[src/rtl/dbus_avm_bridge_if.sv]
// Signal bundle between the CPU dBus port, the dBus-to-Avalon bridge and the Avalon-MM fabric.
// The bridge uses the master view (it masters Avalon); the CPU/fabric side uses the slave view.
interface dbus_avm_bridge_if;
  logic        dBus_cmd_valid;
  logic        dBus_cmd_ready;
  logic        dBus_cmd_payload_wr;
  logic [31:0] dBus_cmd_payload_address;
  logic [31:0] dBus_cmd_payload_data;
  logic [1:0]  dBus_cmd_payload_size;
  logic        dBus_rsp_ready;
  logic        dBus_rsp_error;
  logic [31:0] dBus_rsp_data;
  logic        avm_data_read;
  logic        avm_data_write;
  logic        avm_data_waitrequest;
  logic [31:0] avm_data_address;
  logic [3:0]  avm_data_byteenable;
  logic [31:0] avm_data_writedata;
  logic        avm_data_readdatavalid;
  logic [31:0] avm_data_readdata;
  logic [1:0]  avm_data_response;

  modport master (
    input  dBus_cmd_valid, dBus_cmd_payload_wr, dBus_cmd_payload_address,
           dBus_cmd_payload_data, dBus_cmd_payload_size,
    output dBus_cmd_ready, dBus_rsp_ready, dBus_rsp_error, dBus_rsp_data,
    output avm_data_read, avm_data_write, avm_data_address, avm_data_byteenable,
           avm_data_writedata,
    input  avm_data_waitrequest, avm_data_readdatavalid, avm_data_readdata,
           avm_data_response
  );

  modport slave (
    output dBus_cmd_valid, dBus_cmd_payload_wr, dBus_cmd_payload_address,
           dBus_cmd_payload_data, dBus_cmd_payload_size,
    input  dBus_cmd_ready, dBus_rsp_ready, dBus_rsp_error, dBus_rsp_data,
    input  avm_data_read, avm_data_write, avm_data_address, avm_data_byteenable,
           avm_data_writedata,
    output avm_data_waitrequest, avm_data_readdatavalid, avm_data_readdata,
           avm_data_response
  );
endinterface

[src/rtl/dbus_avm_bridge.sv]
// CPU dBus responder issuing Avalon-MM master cycles: byte-enable decode, waitrequest
// stalls, pipelined reads with a bounded outstanding count, in-order misalignment errors.
module dbus_avm_bridge #(
  parameter int MAX_PENDING = 4
) (
  input  logic              clk_cpu,
  input  logic              clk_cpu_reset_,
  dbus_avm_bridge_if.master bus
);
  localparam logic [3:0] MaxPend = 4'(MAX_PENDING);

  typedef enum logic [1:0] {IDLE, ISSUE, ERR_DRAIN, ERR_RSP} stateE;
  stateE state, stateNxt;

  logic [29:0] addrQ;
  logic [31:0] dataQ;
  logic [3:0]  beQ;
  logic        wrQ;
  logic [3:0]  pending;
  logic        rspReadyQ, rspErrorQ;
  logic [31:0] rspDataQ;
  logic        accept, legal;
  logic [3:0]  beDec;
  logic        rdAccept, rdReturn;

  assign bus.dBus_cmd_ready = clk_cpu_reset_ & (state == IDLE) & (pending < MaxPend);
  assign accept             = bus.dBus_cmd_valid & bus.dBus_cmd_ready;

  always_comb begin
    legal = 1'b0;
    beDec = 4'b0000;
    case (bus.dBus_cmd_payload_size)
      2'd0: begin
        legal = 1'b1;
        beDec = 4'b0001 << bus.dBus_cmd_payload_address[1:0];
      end
      2'd1: begin
        legal = ~bus.dBus_cmd_payload_address[0];
        beDec = bus.dBus_cmd_payload_address[1] ? 4'b1100 : 4'b0011;
      end
      2'd2: begin
        legal = (bus.dBus_cmd_payload_address[1:0] == 2'b00);
        beDec = 4'b1111;
      end
      default: ;
    endcase
  end

  // Illegal writes are dropped in IDLE; illegal reads wait for older reads to retire.
  always_comb begin
    stateNxt = state;
    case (state)
      IDLE: begin
        if (accept) begin
          if (legal)                         stateNxt = ISSUE;
          else if (!bus.dBus_cmd_payload_wr) stateNxt = ERR_DRAIN;
        end
      end
      ISSUE:     if (!bus.avm_data_waitrequest) stateNxt = IDLE;
      ERR_DRAIN: if (pending == 4'd0)          stateNxt = ERR_RSP;
      ERR_RSP:   stateNxt = IDLE;
      default:   stateNxt = IDLE;
    endcase
  end

  always_ff @(posedge clk_cpu or negedge clk_cpu_reset_) begin
    if (!clk_cpu_reset_) state <= IDLE;
    else                 state <= stateNxt;
  end

  always_ff @(posedge clk_cpu or negedge clk_cpu_reset_) begin
    if (!clk_cpu_reset_) begin
      addrQ <= '0;
      dataQ <= '0;
      beQ   <= '0;
      wrQ   <= 1'b0;
    end else if (accept && legal) begin
      addrQ <= bus.dBus_cmd_payload_address[31:2];
      dataQ <= bus.dBus_cmd_payload_data;
      beQ   <= beDec;
      wrQ   <= bus.dBus_cmd_payload_wr;
    end
  end

  assign bus.avm_data_read       = (state == ISSUE) & ~wrQ;
  assign bus.avm_data_write      = (state == ISSUE) &  wrQ;
  assign bus.avm_data_address    = {addrQ, 2'b00};
  assign bus.avm_data_byteenable = beQ;
  assign bus.avm_data_writedata  = dataQ;

  // Returns with nothing outstanding (e.g. reads orphaned by a reset) are discarded.
  assign rdAccept = bus.avm_data_read & ~bus.avm_data_waitrequest;
  assign rdReturn = bus.avm_data_readdatavalid & (pending != 4'd0);

  always_ff @(posedge clk_cpu or negedge clk_cpu_reset_) begin
    if (!clk_cpu_reset_) pending <= 4'd0;
    else                 pending <= pending + {3'b000, rdAccept} - {3'b000, rdReturn};
  end

  always_ff @(posedge clk_cpu or negedge clk_cpu_reset_) begin
    if (!clk_cpu_reset_) begin
      rspReadyQ <= 1'b0;
      rspErrorQ <= 1'b0;
      rspDataQ  <= '0;
    end else begin
      rspReadyQ <= rdReturn;
      rspErrorQ <= rdReturn & (bus.avm_data_response != 2'b00);
      rspDataQ  <= rdReturn ? bus.avm_data_readdata : 32'h0;
    end
  end

  // ERR_RSP is only reached a cycle after the last return, so it never overlaps rspReadyQ.
  assign bus.dBus_rsp_ready = rspReadyQ | (state == ERR_RSP);
  assign bus.dBus_rsp_error = rspErrorQ | (state == ERR_RSP);
  assign bus.dBus_rsp_data  = rspDataQ;
endmodule

[src/flat_wrapper.sv]
// flat-port wrapper written by rule: the top's interface ports become plain ports
module dbus_avm_bridge_flat 
#(
  parameter int MAX_PENDING = 4
)
  (clk_cpu, clk_cpu_reset_, bus_dBus_cmd_valid, bus_dBus_cmd_payload_wr, bus_dBus_cmd_payload_address, bus_dBus_cmd_payload_data, bus_dBus_cmd_payload_size, bus_dBus_cmd_ready, bus_dBus_rsp_ready, bus_dBus_rsp_error, bus_dBus_rsp_data, bus_avm_data_read, bus_avm_data_write, bus_avm_data_address, bus_avm_data_byteenable, bus_avm_data_writedata, bus_avm_data_waitrequest, bus_avm_data_readdatavalid, bus_avm_data_readdata, bus_avm_data_response);
  dbus_avm_bridge_if bus_i ();
  input  logic clk_cpu;
  input  logic clk_cpu_reset_;
  input wire logic [$bits(bus_i.dBus_cmd_valid)-1:0] bus_dBus_cmd_valid;
  input wire logic [$bits(bus_i.dBus_cmd_payload_wr)-1:0] bus_dBus_cmd_payload_wr;
  input wire logic [$bits(bus_i.dBus_cmd_payload_address)-1:0] bus_dBus_cmd_payload_address;
  input wire logic [$bits(bus_i.dBus_cmd_payload_data)-1:0] bus_dBus_cmd_payload_data;
  input wire logic [$bits(bus_i.dBus_cmd_payload_size)-1:0] bus_dBus_cmd_payload_size;
  output wire logic [$bits(bus_i.dBus_cmd_ready)-1:0] bus_dBus_cmd_ready;
  output wire logic [$bits(bus_i.dBus_rsp_ready)-1:0] bus_dBus_rsp_ready;
  output wire logic [$bits(bus_i.dBus_rsp_error)-1:0] bus_dBus_rsp_error;
  output wire logic [$bits(bus_i.dBus_rsp_data)-1:0] bus_dBus_rsp_data;
  output wire logic [$bits(bus_i.avm_data_read)-1:0] bus_avm_data_read;
  output wire logic [$bits(bus_i.avm_data_write)-1:0] bus_avm_data_write;
  output wire logic [$bits(bus_i.avm_data_address)-1:0] bus_avm_data_address;
  output wire logic [$bits(bus_i.avm_data_byteenable)-1:0] bus_avm_data_byteenable;
  output wire logic [$bits(bus_i.avm_data_writedata)-1:0] bus_avm_data_writedata;
  input wire logic [$bits(bus_i.avm_data_waitrequest)-1:0] bus_avm_data_waitrequest;
  input wire logic [$bits(bus_i.avm_data_readdatavalid)-1:0] bus_avm_data_readdatavalid;
  input wire logic [$bits(bus_i.avm_data_readdata)-1:0] bus_avm_data_readdata;
  input wire logic [$bits(bus_i.avm_data_response)-1:0] bus_avm_data_response;
  assign bus_i.dBus_cmd_valid = bus_dBus_cmd_valid;
  assign bus_i.dBus_cmd_payload_wr = bus_dBus_cmd_payload_wr;
  assign bus_i.dBus_cmd_payload_address = bus_dBus_cmd_payload_address;
  assign bus_i.dBus_cmd_payload_data = bus_dBus_cmd_payload_data;
  assign bus_i.dBus_cmd_payload_size = bus_dBus_cmd_payload_size;
  assign bus_dBus_cmd_ready = bus_i.dBus_cmd_ready;
  assign bus_dBus_rsp_ready = bus_i.dBus_rsp_ready;
  assign bus_dBus_rsp_error = bus_i.dBus_rsp_error;
  assign bus_dBus_rsp_data = bus_i.dBus_rsp_data;
  assign bus_avm_data_read = bus_i.avm_data_read;
  assign bus_avm_data_write = bus_i.avm_data_write;
  assign bus_avm_data_address = bus_i.avm_data_address;
  assign bus_avm_data_byteenable = bus_i.avm_data_byteenable;
  assign bus_avm_data_writedata = bus_i.avm_data_writedata;
  assign bus_i.avm_data_waitrequest = bus_avm_data_waitrequest;
  assign bus_i.avm_data_readdatavalid = bus_avm_data_readdatavalid;
  assign bus_i.avm_data_readdata = bus_avm_data_readdata;
  assign bus_i.avm_data_response = bus_avm_data_response;
  dbus_avm_bridge #(.MAX_PENDING(MAX_PENDING)) u_core (.clk_cpu(clk_cpu), .clk_cpu_reset_(clk_cpu_reset_), .bus(bus_i));
endmodule
[config.mk]
export PLATFORM = asap7
export DESIGN_NAME = dbus_avm_bridge_flat
export DESIGN_NICKNAME = d
export VERILOG_FILES = /design/src/rtl/dbus_avm_bridge_if.sv /design/src/rtl/dbus_avm_bridge.sv /design/src/flat_wrapper.sv
export SDC_FILE = /design/constraint.sdc
export NUM_CORES = 1
export LEC_CHECK = 0
export BUFFER_PORTS_ARGS = -buffer_cell BUFx2_ASAP7_75t_R
export CORE_ASPECT_RATIO = 0.75
export CORE_MARGIN = 2.5
export CORE_UTILIZATION = 45
export CORNER = TC
export CTS_BUF_LIST = BUFx4_ASAP7_75t_R BUFx8_ASAP7_75t_R
export DETAILED_ROUTE_END_ITERATION = 16
export HOLD_SLACK_MARGIN = 3.0
export PLACE_DENSITY = 0.86
export SYNTH_ARGS = -nofsm -noshare
export SYNTH_HDL_FRONTEND = slang
export SYNTH_SLANG_ARGS = --single-unit
[constraint.sdc]
# times in ps, capacitances in fF
create_clock -name clk_cpu -period 769 [get_ports clk_cpu]
set_clock_uncertainty 5 [all_clocks]
set_input_delay 76.9 -clock clk_cpu [delete_from_list [all_inputs] [get_ports clk_cpu]]
set_output_delay 76.9 -clock clk_cpu [all_outputs]
set_load 5 [all_outputs]
==> results_dict.tcl, run 1 <==
set metrics [dict create \
    status "finished, final reports clean" \
    cts_resized 0 \
    final_max_slew_viol_count 0 \
    reg2reg_to "u_core.pending[2]" \
    dieArea_um2 303 \
    grt_max_degree 69 \
    wl_per_cell_um 2.26 \
    hold_viol 0 \
    fin_crit_ps 376 \
    setup_viol 0 \
    crit_family "simple AND/OR/NAND/NOR gates" \
    clkSinkCount 107 \
    ir_worst_vdd_mv 2.41 \
    diodes 0 \
    m4_length_um 372 \
    rows 38 \
    setup_slack_ps 393 \
    routed_wirelength_mm 1.89 \
    regArea_um2 40.6 \
    max_stage_delay_ps 92 \
    fmax_mhz 2660 \
    fin_tns_setup_ps 0 \
    start_util_pct 47.3 \
    drt_iter0_drc 166 \
    dr_total_vias 5177 \
    clkTransAtPathRegs_ps 30 \
    m3_length_um 751 \
    grt_first_pass_wirelength_mm 2.74 \
    synth_seq_cells 107 \
    grt_pass1_vias 4890 \
    rrSetupSlack_ps 393 \
    max_cap_violations 0 \
    hold_buffers 0 \
    syn_avg_cell_area_um2 0.152 \
    final_cell_mix "BUFx2, INVx1, DFFASRHQNx1, TIEHIx1, OA21x2" \
    placed_cells_incl_taps 819 \
    fillerInstances 820 \
    whs_ps 17.1 \
    path_class "reg -> reg" \
    drc 0 \
    p_per_area_nw_per_um2 8100 \
    reg2reg_from "u_core.pending[3]" \
    synth-seq-area-share_pct 58.9 \
    crit_chain "AND4x1 -> NOR2x1 -> NAND2x1 -> AO21x1 -> FAx1 -> XNOR2x2" \
    fin_cells 835 \
    power_w 0.000726 \
    die_w_um 19.3 \
    die_y_um 15.7 \
    clock_latency_ps 66 \
    postCtsSetupBuffers 0 \
    ioPinCount 211 \
    synth_cells 454 \
    drive_gt1_share_pct 45.6 \
    vias_per_cell 6.20 \
    nNetsFinal 861 \
    portBuffers 208 \
    clk_path_buf_depth 2 \
    power.leakage_nw 58.3 \
    syn_area_um2 68.9 \
    start_kind "register" \
    r2r_cells 6 \
    preCtsSetupSlack_ps 341 \
    clock_tree.root_cell "BUFx4" \
    worst_pin_slew_ps 262 \
    gp_congestion 0.535 \
    wl_m2_um 594 \
    hpwl_mm 1.49 \
    period_share_pct 48.8 \
    layout_commonest_cell "BUFx2" \
    crit_start "u_core.pending[3]" \
    antenna_left 0 \
    cp-end-kind "register" \
    cp.arrival_ps 421 \
    cp_data_required_time_ps 814 \
    core_um2 146 \
    top_layer "M5" \
    ys_warn_count 1 \
    synth_cell_types 28 \
    grtUsageTotal_pct 7.34 \
    gr-total-overflow 0 \
    relSlewSlack_pct 18.2 \
    critPathMaxFanout 36 \
    cp.buffers_inverters 0 \
    cts_made_buffers 9 \
    hp-class "in -> async" \
    worst_path_max_delay_cell "NOR2x1" \
    cts_tree "done" \
    first_pass_iters 3 \
    endpoint "u_core.pending[2]" \
    htreeDepth 3 \
    rsz0062_at_grt "no" \
    cp.depth 6 \
    multi_input_area_um2 20.3 \
    syn_to_final_growth_pct 30.1 \
]
==> registers in the layout (all words and copies together) (netlist names) <==
signal,flops
u_core.bus.avm_data_writedata,32
u_core.addrQ,30
u_core.state,2
u_core.wrQ,1
u_core.rspReadyQ,1
u_core.pending,4
u_core.bus.dBus_rsp_data,32
u_core.rspErrorQ,1
u_core.bus.avm_data_byteenable,4
==> synth_stat cells <==
cell type | count | area, µm²
OR2x2 | 1 | 0.0875
DFFASRHQNx1 | 107 | 40.6
XNOR2x2 | 2 | 0.321
OR3x1 | 65 | 5.69
OA211x2 | 1 | 0.117
FAx1 | 1 | 0.204
NAND2x2 | 1 | 0.146
NOR2x2 | 1 | 0.146
AOI21x1 | 1 | 0.117
AND2x2 | 32 | 2.80
BUFx12f | 4 | 1.05
INVx1 | 108 | 4.72
AND4x1 | 2 | 0.204
BUFx3 | 1 | 0.0875
NOR2x1 | 1 | 0.0875
TIELOx1 | 1 | 0.0437
TIEHIx1 | 1 | 0.0437
NAND2x1 | 2 | 0.175
BUFx6f | 5 | 0.729
AND5x2 | 1 | 0.292
AND3x1 | 6 | 0.525
OR4x1 | 2 | 0.204
XOR2x2 | 1 | 0.160
OA22x2 | 1 | 0.146
OAI21x1 | 3 | 0.350
OA21x2 | 78 | 7.96
AO21x1 | 6 | 0.525
BUFx2 | 19 | 1.39
==> area by class of cell <==
class                           count  share of cell area (%)
Clock inverter                      5                   0.504
Sequential cell                   107                    45.3
Timing Repair Buffer              211                    17.2
Inverter                          108                    5.27
Tap cell                           76                    2.47
Clock buffer                       11                    1.33
Multi-Input combinational cell    208                    22.6
Tie cell                          109                    5.32
==> power breakdown <==
group          switching, W  internal [W]   total, W
Clock             0.0000548     0.0000312  0.0000860
Combinational      0.000221      0.000147   0.000368
Sequential        0.0000254      0.000247   0.000272
==> logic make-up (layout without fill, tap and decap cells) <==
family / count (synthesis) / in the layout / share of synthesized area (%)
buffers and inverters: 137 / 335 / 11.6
and+or+nand+nor: 114 / 114 / 15.0
DFF: 107 / 107 / 58.9
AOI/OAI and AO/OA: 90 / 90 / 13.4
xor gates and xnor gates: 3 / 3 / 0.699
other: 2 / 109 / 0.127
adders and majority gates: 1 / 1 / 0.296
==> worst min-delay path by stage <==
stage / slack [ps] / startpoint / cells past startpoint / to
after global routing: 13 / bus_avm_data_readdata[7] / 2 / u_core.bus.dBus_rsp_data[7]
after CTS: 16 / bus_avm_data_readdata[26] / 2 / u_core.bus.dBus_rsp_data[26]
after floorplan: 51 / clk_cpu_reset_ / 0 / u_core.addrQ[0]
after detailed placement: 67 / u_core.bus.avm_data_writedata[10] / 2 / u_core.bus.avm_data_writedata[10]
final: 17 / clk_cpu_reset_ / 1 / u_core.bus.dBus_rsp_data[7]
after global placement: 67 / u_core.bus.avm_data_writedata[2] / 2 / u_core.bus.avm_data_writedata[2]
==> metrics by stage <==
stage               utilization, %  area, µm²
floorplan                        -       73.6
global route                  61.5       89.6
CTS                           61.5       89.6
global placement              60.4       88.0
finish                        61.5       89.6
detailed placement            60.4       88.0
==> routing by layer <==
metal	vias to the layer above	GRT usage (%)
M4	105	6.41
M3	455	12.2
M7	-	0
M2	2728	14.3
M6	0	0
M5	0	3.84
M1	1889	-
No activity file was read; power rests on OpenSTA's default activity.
==> run 2: changes to the inputs <==
--- a/config.mk
+++ b/config.mk
@@ -5,6 +5,7 @@
 export SDC_FILE = /design/constraint.sdc
 export NUM_CORES = 1
 export LEC_CHECK = 0
+export ABC_AREA = 1
 export BUFFER_PORTS_ARGS = -buffer_cell BUFx2_ASAP7_75t_R
 export CORE_ASPECT_RATIO = 0.75
 export CORE_MARGIN = 2.5
@@ -13,7 +14,7 @@
 export CTS_BUF_LIST = BUFx4_ASAP7_75t_R BUFx8_ASAP7_75t_R
 export DETAILED_ROUTE_END_ITERATION = 16
 export HOLD_SLACK_MARGIN = 3.0
-export PLACE_DENSITY = 0.86
+export PLACE_DENSITY = 0.88
 export SYNTH_ARGS = -nofsm -noshare
 export SYNTH_HDL_FRONTEND = slang
 export SYNTH_SLANG_ARGS = --single-unit
==> constraint.sdc (replaced) <==
# times in ps, capacitances in fF
create_clock -name clk_cpu -period 340 [get_ports clk_cpu]
set_clock_uncertainty 5 [all_clocks]
set_input_delay 34 -clock clk_cpu [delete_from_list [all_inputs] [get_ports clk_cpu]]
set_output_delay 34 -clock clk_cpu [all_outputs]
set_load 5 [all_outputs]
==> results_dict.tcl, run 2 <==
set metrics [dict create \
    synth_comb_area_leader "simple AND/OR/NAND/NOR gates" \
    worst_pin_slew_ps 188 \
    hp-class "in -> reg" \
    grt_max_degree 61 \
    hold_depth 4 \
    first_pass_iters 4 \
    post_synth_xor_area_fraction_pct 0.900 \
    setup_viol 0 \
    grt_first_pass_wirelength_mm 3.09 \
    dieArea_um2 311 \
    final_max_slew_viol_count 0 \
    portBuffers 208 \
    path_class "reg -> reg" \
    clk_path_buf_depth 2 \
    synth.top_cells.by_count "INVx1, DFFASRHQNx1, NOR2x1" \
    cp-end-kind "register" \
    clock_tree.root_cell "BUFx4" \
    relSlewSlack_pct 41.3 \
    syn_to_final_growth_pct 50.0 \
    critPathMaxFanout 46 \
    rows 39 \
    status "finished, final reports clean" \
    syn_area_um2 71.3 \
    antenna_left 0 \
    synthAdderAreaFrac_pct 0.286 \
    crit_start "u_core.state[1]" \
    reg2reg_from "u_core.state[1]" \
    nNetsFinal 1079 \
    fin_tns_setup_ps 0 \
    start_kind "register" \
    grtUsageTotal_pct 7.87 \
    ioPinCount 211 \
    stdcell_area_um2 107 \
    endpoint "u_core.bus.avm_data_writedata[0]" \
    drive_gt1_share_pct 49.3 \
    final_cell_mix "BUFx2, INVx1, DFFASRHQNx1, TIEHIx1, NOR2x1" \
    crit_chain "AND2x4 -> NAND2x2 -> NOR2x2 -> NAND2x2 -> OR2x2 -> BUFx10 -> NOR2x1 -> AOI21x1" \
    clkTransAtPathRegs_ps 28 \
    drt_iter0_drc 125 \
    vias_per_cell 5.66 \
    dr_total_vias 5967 \
    worst_path_max_delay_cell "DFFASRHQNx1" \
    yosys.area.top_type_share_pct 56.9 \
    wl_per_cell_um 1.97 \
    fin_crit_ps 300 \
    synth.top_cells.by_area "DFFASRHQNx1, AOI21x1, NOR2x1" \
    synth-seq-area-share_pct 56.9 \
    rrSetupSlack_ps 40 \
    htreeDepth 3 \
    max_stage_delay_ps 68 \
    ir_worst_vdd_mv 5.43 \
    hold_viol 0 \
    cp_data_required_time_ps 382 \
    routed_wirelength_mm 2.07 \
    die_w_um 19.5 \
    start_util_pct 46.8 \
    power_w 0.00139 \
    rsz0062_at_grt "no" \
    synth_top_cell_by_area "DFFASRHQNx1" \
    dpl_cell_area_um2 91.1 \
    clkSinkCount 107 \
    synth_cells 459 \
    period_share_pct 88.1 \
    clock_latency_ps 67 \
    synth_seq_cells 107 \
    layout_commonest_cell "BUFx2" \
    preCtsSetupSlack_ps 49.7 \
    diodes 0 \
    gr-total-overflow 0 \
    postCtsSetupBuffers 0 \
    setup_slack_ps 40.4 \
    ys_warn_count 1 \
    hpwl_mm 1.50 \
    core_um2 152 \
    synth_compound_area_share_pct 13.9 \
    p_per_area_nw_per_um2 13000 \
    drc 0 \
    fmax_mhz 3340 \
    gp_congestion 0.548 \
    die_y_um 15.9 \
    syn_avg_cell_area_um2 0.155 \
    grt_pass1_vias 5698 \
    cp.depth 8 \
    ys_async_sr_fraction_pct 100 \
    crit_family "simple AND/OR/NAND/NOR gates" \
    reg2reg_to "u_core.bus.avm_data_writedata[0]" \
    r2r_cells 8 \
    synth.most_common_cell "INVx1" \
    synth_cell_types 27 \
    cp.arrival_ps 342 \
    cpMostUsedCell "NAND2x2" \
    cts_tree "done" \
    yosys.area_share.simple_pct 16.1 \
    power.leakage_nw 77.2 \
    cts_made_buffers 9 \
    cp.buffers_inverters 1 \
    max_cap_violations 0 \
    synthFlopType "DFFASRHQNx1" \
]
==> run 2: worst min path at each step <==
stage,to,slack [ps],start
4_1_cts,u_core.addrQ[23],-23,bus_dBus_cmd_payload_address[25]
2_1_floorplan,u_core.addrQ[0],8,clk_cpu_reset_
6_report,u_core.bus.avm_data_byteenable[2],6,bus_dBus_cmd_payload_address[1]
3_3_place_gp,u_core.bus.avm_data_writedata[18],52,u_core.bus.avm_data_writedata[18]
3_5_place_dp,u_core.bus.dBus_rsp_data[25],53,bus_avm_data_readdata[25]
5_1_grt,u_core.bus.avm_data_byteenable[2],4,bus_dBus_cmd_payload_address[1]
==> run 2: layer usage <==
layer / track usage [%] / wire, µm / vias to the layer above
M3: 15.8 / 976 / 479
M7: 0 / 0 / -
M2: 13.7 / 610 / 3094
M6: 0 / 0 / 0
M5: 3.66 / 173 / 2
M1: - / - / 2256
M4: 5.59 / 313 / 136
==> run 2: logic make-up after synthesis <==
logic type / count (synthesis)
xor gates and xnor gates: 4
AOI/OAI and AO/OA: 86
other: 2
DFF: 107
buffers and inverters: 132
and+or+nand+nor: 127
adders and majority gates: 1
==> run 2: metrics by stage <==
step / hold slack (ps) / std cells / util (%)
after floorplan: 7.84 / 566 / -
after global placement: 52.4 / 842 / 59.8
after detailed placement: 52.8 / 842 / 59.8
after CTS: -22.9 / 1029 / 69.0
after global routing: 3.62 / 1054 / 70.2
final: 6.39 / 1054 / 70.2
==> run 2: final cells by class <==
| type | count | area, µm² |
|---|---|---|
| sequential | 107 | 40.6 |
| clock buffer | 11 | 1.20 |
| clock inverter | 4 | 0.321 |
| timing repair buffer | 417 | 30.8 |
| fill | 655 | 45.4 |
| tap | 78 | 2.27 |
| multi-input combinational | 218 | 22.3 |
| tie | 109 | 4.77 |
| inverter | 110 | 4.81 |
==> run 2: where the power goes <==
group          internal, W  switching [W]
combinational     0.000251       0.000383
clock            0.0000681       0.000119
sequential        0.000490      0.0000819
total             0.000808       0.000584
==> run 2: timing repair <==
item / 4_1_cts / 5_1_grt
setup endpoints to repair: 0 / 0
hold endpoints to repair: 99 / 15
hold buffers: 172 / 25
gates resized for setup: 0 / 0
==> run 2: worst register-to-register path: stages, from the launching register on <==
cell and delay, ps:
DFFASRHQNx1 68, AND2x4 30, NAND2x2 13, NOR2x2 14
NAND2x2 14, OR2x2 33, BUFx10 43, NOR2x1 44
AOI21x1 18
==> run 3: changes to the inputs <==
==> constraint.sdc (replaced) <==
# times in ps, capacitances in fF
create_clock -name clk_cpu -period 340 [get_ports clk_cpu]
set_clock_uncertainty 5 [all_clocks]
set_input_delay 85 -clock clk_cpu [delete_from_list [all_inputs] [get_ports clk_cpu]]
set_output_delay 85 -clock clk_cpu [all_outputs]
set_load 2 [all_outputs]
==> results_dict.tcl, run 3 (synthesis gave the netlist of run 2 again) <==
set metrics [dict create \
    path_class "reg -> out" \
    final_cell_mix "BUFx2, INVx1, DFFASRHQNx1, TIEHIx1, NOR2x1" \
    r2r_cells 9 \
    cp-end-kind "primary output" \
    max_stage_delay_ps 66 \
    cts_tree "done" \
    fin_tns_setup_ps 0 \
    period_share_pct 96.8 \
    p_sw_share_pct 37.1 \
    antenna_left 0 \
    crit_chain "BUFx3 -> INVx1 -> AND3x1 -> BUFx2" \
    vias_per_cell 5.69 \
    dr_total_vias 4900 \
    nNetsFinal 885 \
    hpwl_mm 1.49 \
    portBuffers 208 \
    p_per_area_nw_per_um2 13200 \
    worstHoldStart "bus_avm_data_readdata[6]" \
    hp-class "in -> reg" \
    grtUsageTotal_pct 6.82 \
    wl_per_cell_um 2.02 \
    first_pass_iters 2 \
    ir_worst_vdd_mv 4.15 \
    worst_pin_slew_ps 196 \
    die_y_um 15.9 \
    grt_first_pass_wirelength_mm 2.63 \
    preCtsSetupSlack_ps 9.51 \
    hold_depth 2 \
    status "finished, final reports clean" \
    finalCoreUtilization_pct 61.1 \
    cp.buffers_inverters 3 \
    dieArea_um2 311 \
    diodes 0 \
    dpl_cell_area_um2 91.3 \
    hold_buffers 0 \
    relSlewSlack_pct 38.8 \
    setup_viol 0 \
    m3_length_um 720 \
    clock_latency_ps 67 \
    cts_made_buffers 9 \
    gp_congestion 0.524 \
    rsz0062_at_grt "no" \
    setup_slack_ps 10.7 \
    gr-total-overflow 0 \
    routed_wirelength_mm 1.74 \
    worst_path_max_delay_cell "DFFASRHQNx1" \
    rows 39 \
    grt_max_degree 57 \
    p_int_w 0.000772 \
    hold_viol 0 \
    syn_to_final_growth_pct 30.6 \
    crit_family "buffers and inverters" \
    fin_crit_ps 329 \
    clkTransAtPathRegs_ps 31 \
    clock_tree.root_cell "BUFx4" \
    reg2reg_to "u_core.bus.avm_data_writedata[15]" \
    wl_m2_um 545 \
    postCtsSetupBuffers 0 \
    clkPwrFrac_pct 15.0 \
    cts_resized 0 \
    clk_path_buf_depth 2 \
    power.share.sequential_pct 46.6 \
    reg2reg_from "u_core.state[0]" \
    cp.arrival_ps 239 \
    drt_iter0_drc 117 \
    clkSinkCount 107 \
    critPathMaxFanout 6 \
    cp_data_required_time_ps 250 \
    drive_gt1_share_pct 36.8 \
    drc 0 \
    rrSetupSlack_ps 24 \
    htreeDepth 3 \
    p_comb_share_pct 38.4 \
    m4_length_um 297 \
    fmax_mhz 3040 \
    start_kind "register" \
    hold_end "u_core.bus.dBus_rsp_data[6]" \
    switching_power_w 0.000455 \
    layout_commonest_cell "BUFx2" \
    ioPinCount 211 \
    stdcell_area_um2 93.1 \
    power.leakage_nw 64.4 \
    core_um2 152 \
    start_util_pct 46.8 \
    final_max_slew_viol_count 0 \
    die_w_um 19.5 \
    fillerInstances 806 \
    max_cap_violations 0 \
    grt_pass1_vias 4635 \
]
run 3: worst reg2reg max path, stage by stage (launching register included):
cell and delay (ps):
DFFASRHQNx1 66, BUFx3 24, AND2x4 21, NAND2x2 13
NOR2x2 14, NAND2x2 14, OR2x2 42, BUFx10 48
NOR2x1 35, AOI21x1 16
run 3: final cells by class:
type,instances,area (µm²),area share (%)
sequential,107,40.6,43.6
multi-input combinational,218,22.3,23.9
timing repair buffer,223,16.7,18.0
inverter,110,4.81,5.17
tie,109,4.77,5.12
tap,78,2.27,2.44
clock buffer,10,1.02,1.10
clock inverter,6,0.685,0.736
run 3: how the worst max path moves through the flow:
stage / startpoint / to / slack, ps / depth (start not counted)
detailed placement: bus_dBus_cmd_payload_size[0] / u_core.bus.avm_data_writedata[9] / 10 / 8
global placement: bus_dBus_cmd_payload_size[0] / u_core.bus.avm_data_writedata[3] / 17 / 8
CTS: u_core.state[0] / bus_avm_data_read / 4 / 4
floorplan: u_core.pending[2] / u_core.wrQ / 60 / 8
global route: u_core.state[0] / bus_avm_data_read / 1 / 4
finish: u_core.state[0] / bus_avm_data_read / 11 / 4
run 3: through the flow:
step           cells  total power (W)  hold slack (ps)
2_1_floorplan    566         0.000886             51.0
3_3_place_gp     844          0.00105             52.5
3_5_place_dp     844          0.00106             52.8
4_1_cts          860          0.00124             24.1
5_1_grt          861          0.00128             21.1
6_report         861          0.00123             26.0
run 3: metal layers:
metal	GRT usage [%]	share of wire, %	vias to the layer above
M1	-	-	1869
M2	12.6	31	2539
M3	12.0	41	367
M4	5.68	17	125
M5	3.90	10	0
M6	0	0	0
M7	0	0	-
run 3: power groups by stage:
| stage | Combinational [W] | Sequential [W] | Clock, W |
|---|---|---|---|
| floorplan | 0.000312 | 0.000573 | 0 |
| global placement | 0.000471 | 0.000581 | 0 |
| detailed placement | 0.000480 | 0.000584 | 0 |
| CTS | 0.000480 | 0.000573 | 0.000188 |
| global route | 0.000505 | 0.000579 | 0.000198 |
| finish | 0.000472 | 0.000572 | 0.000184 |
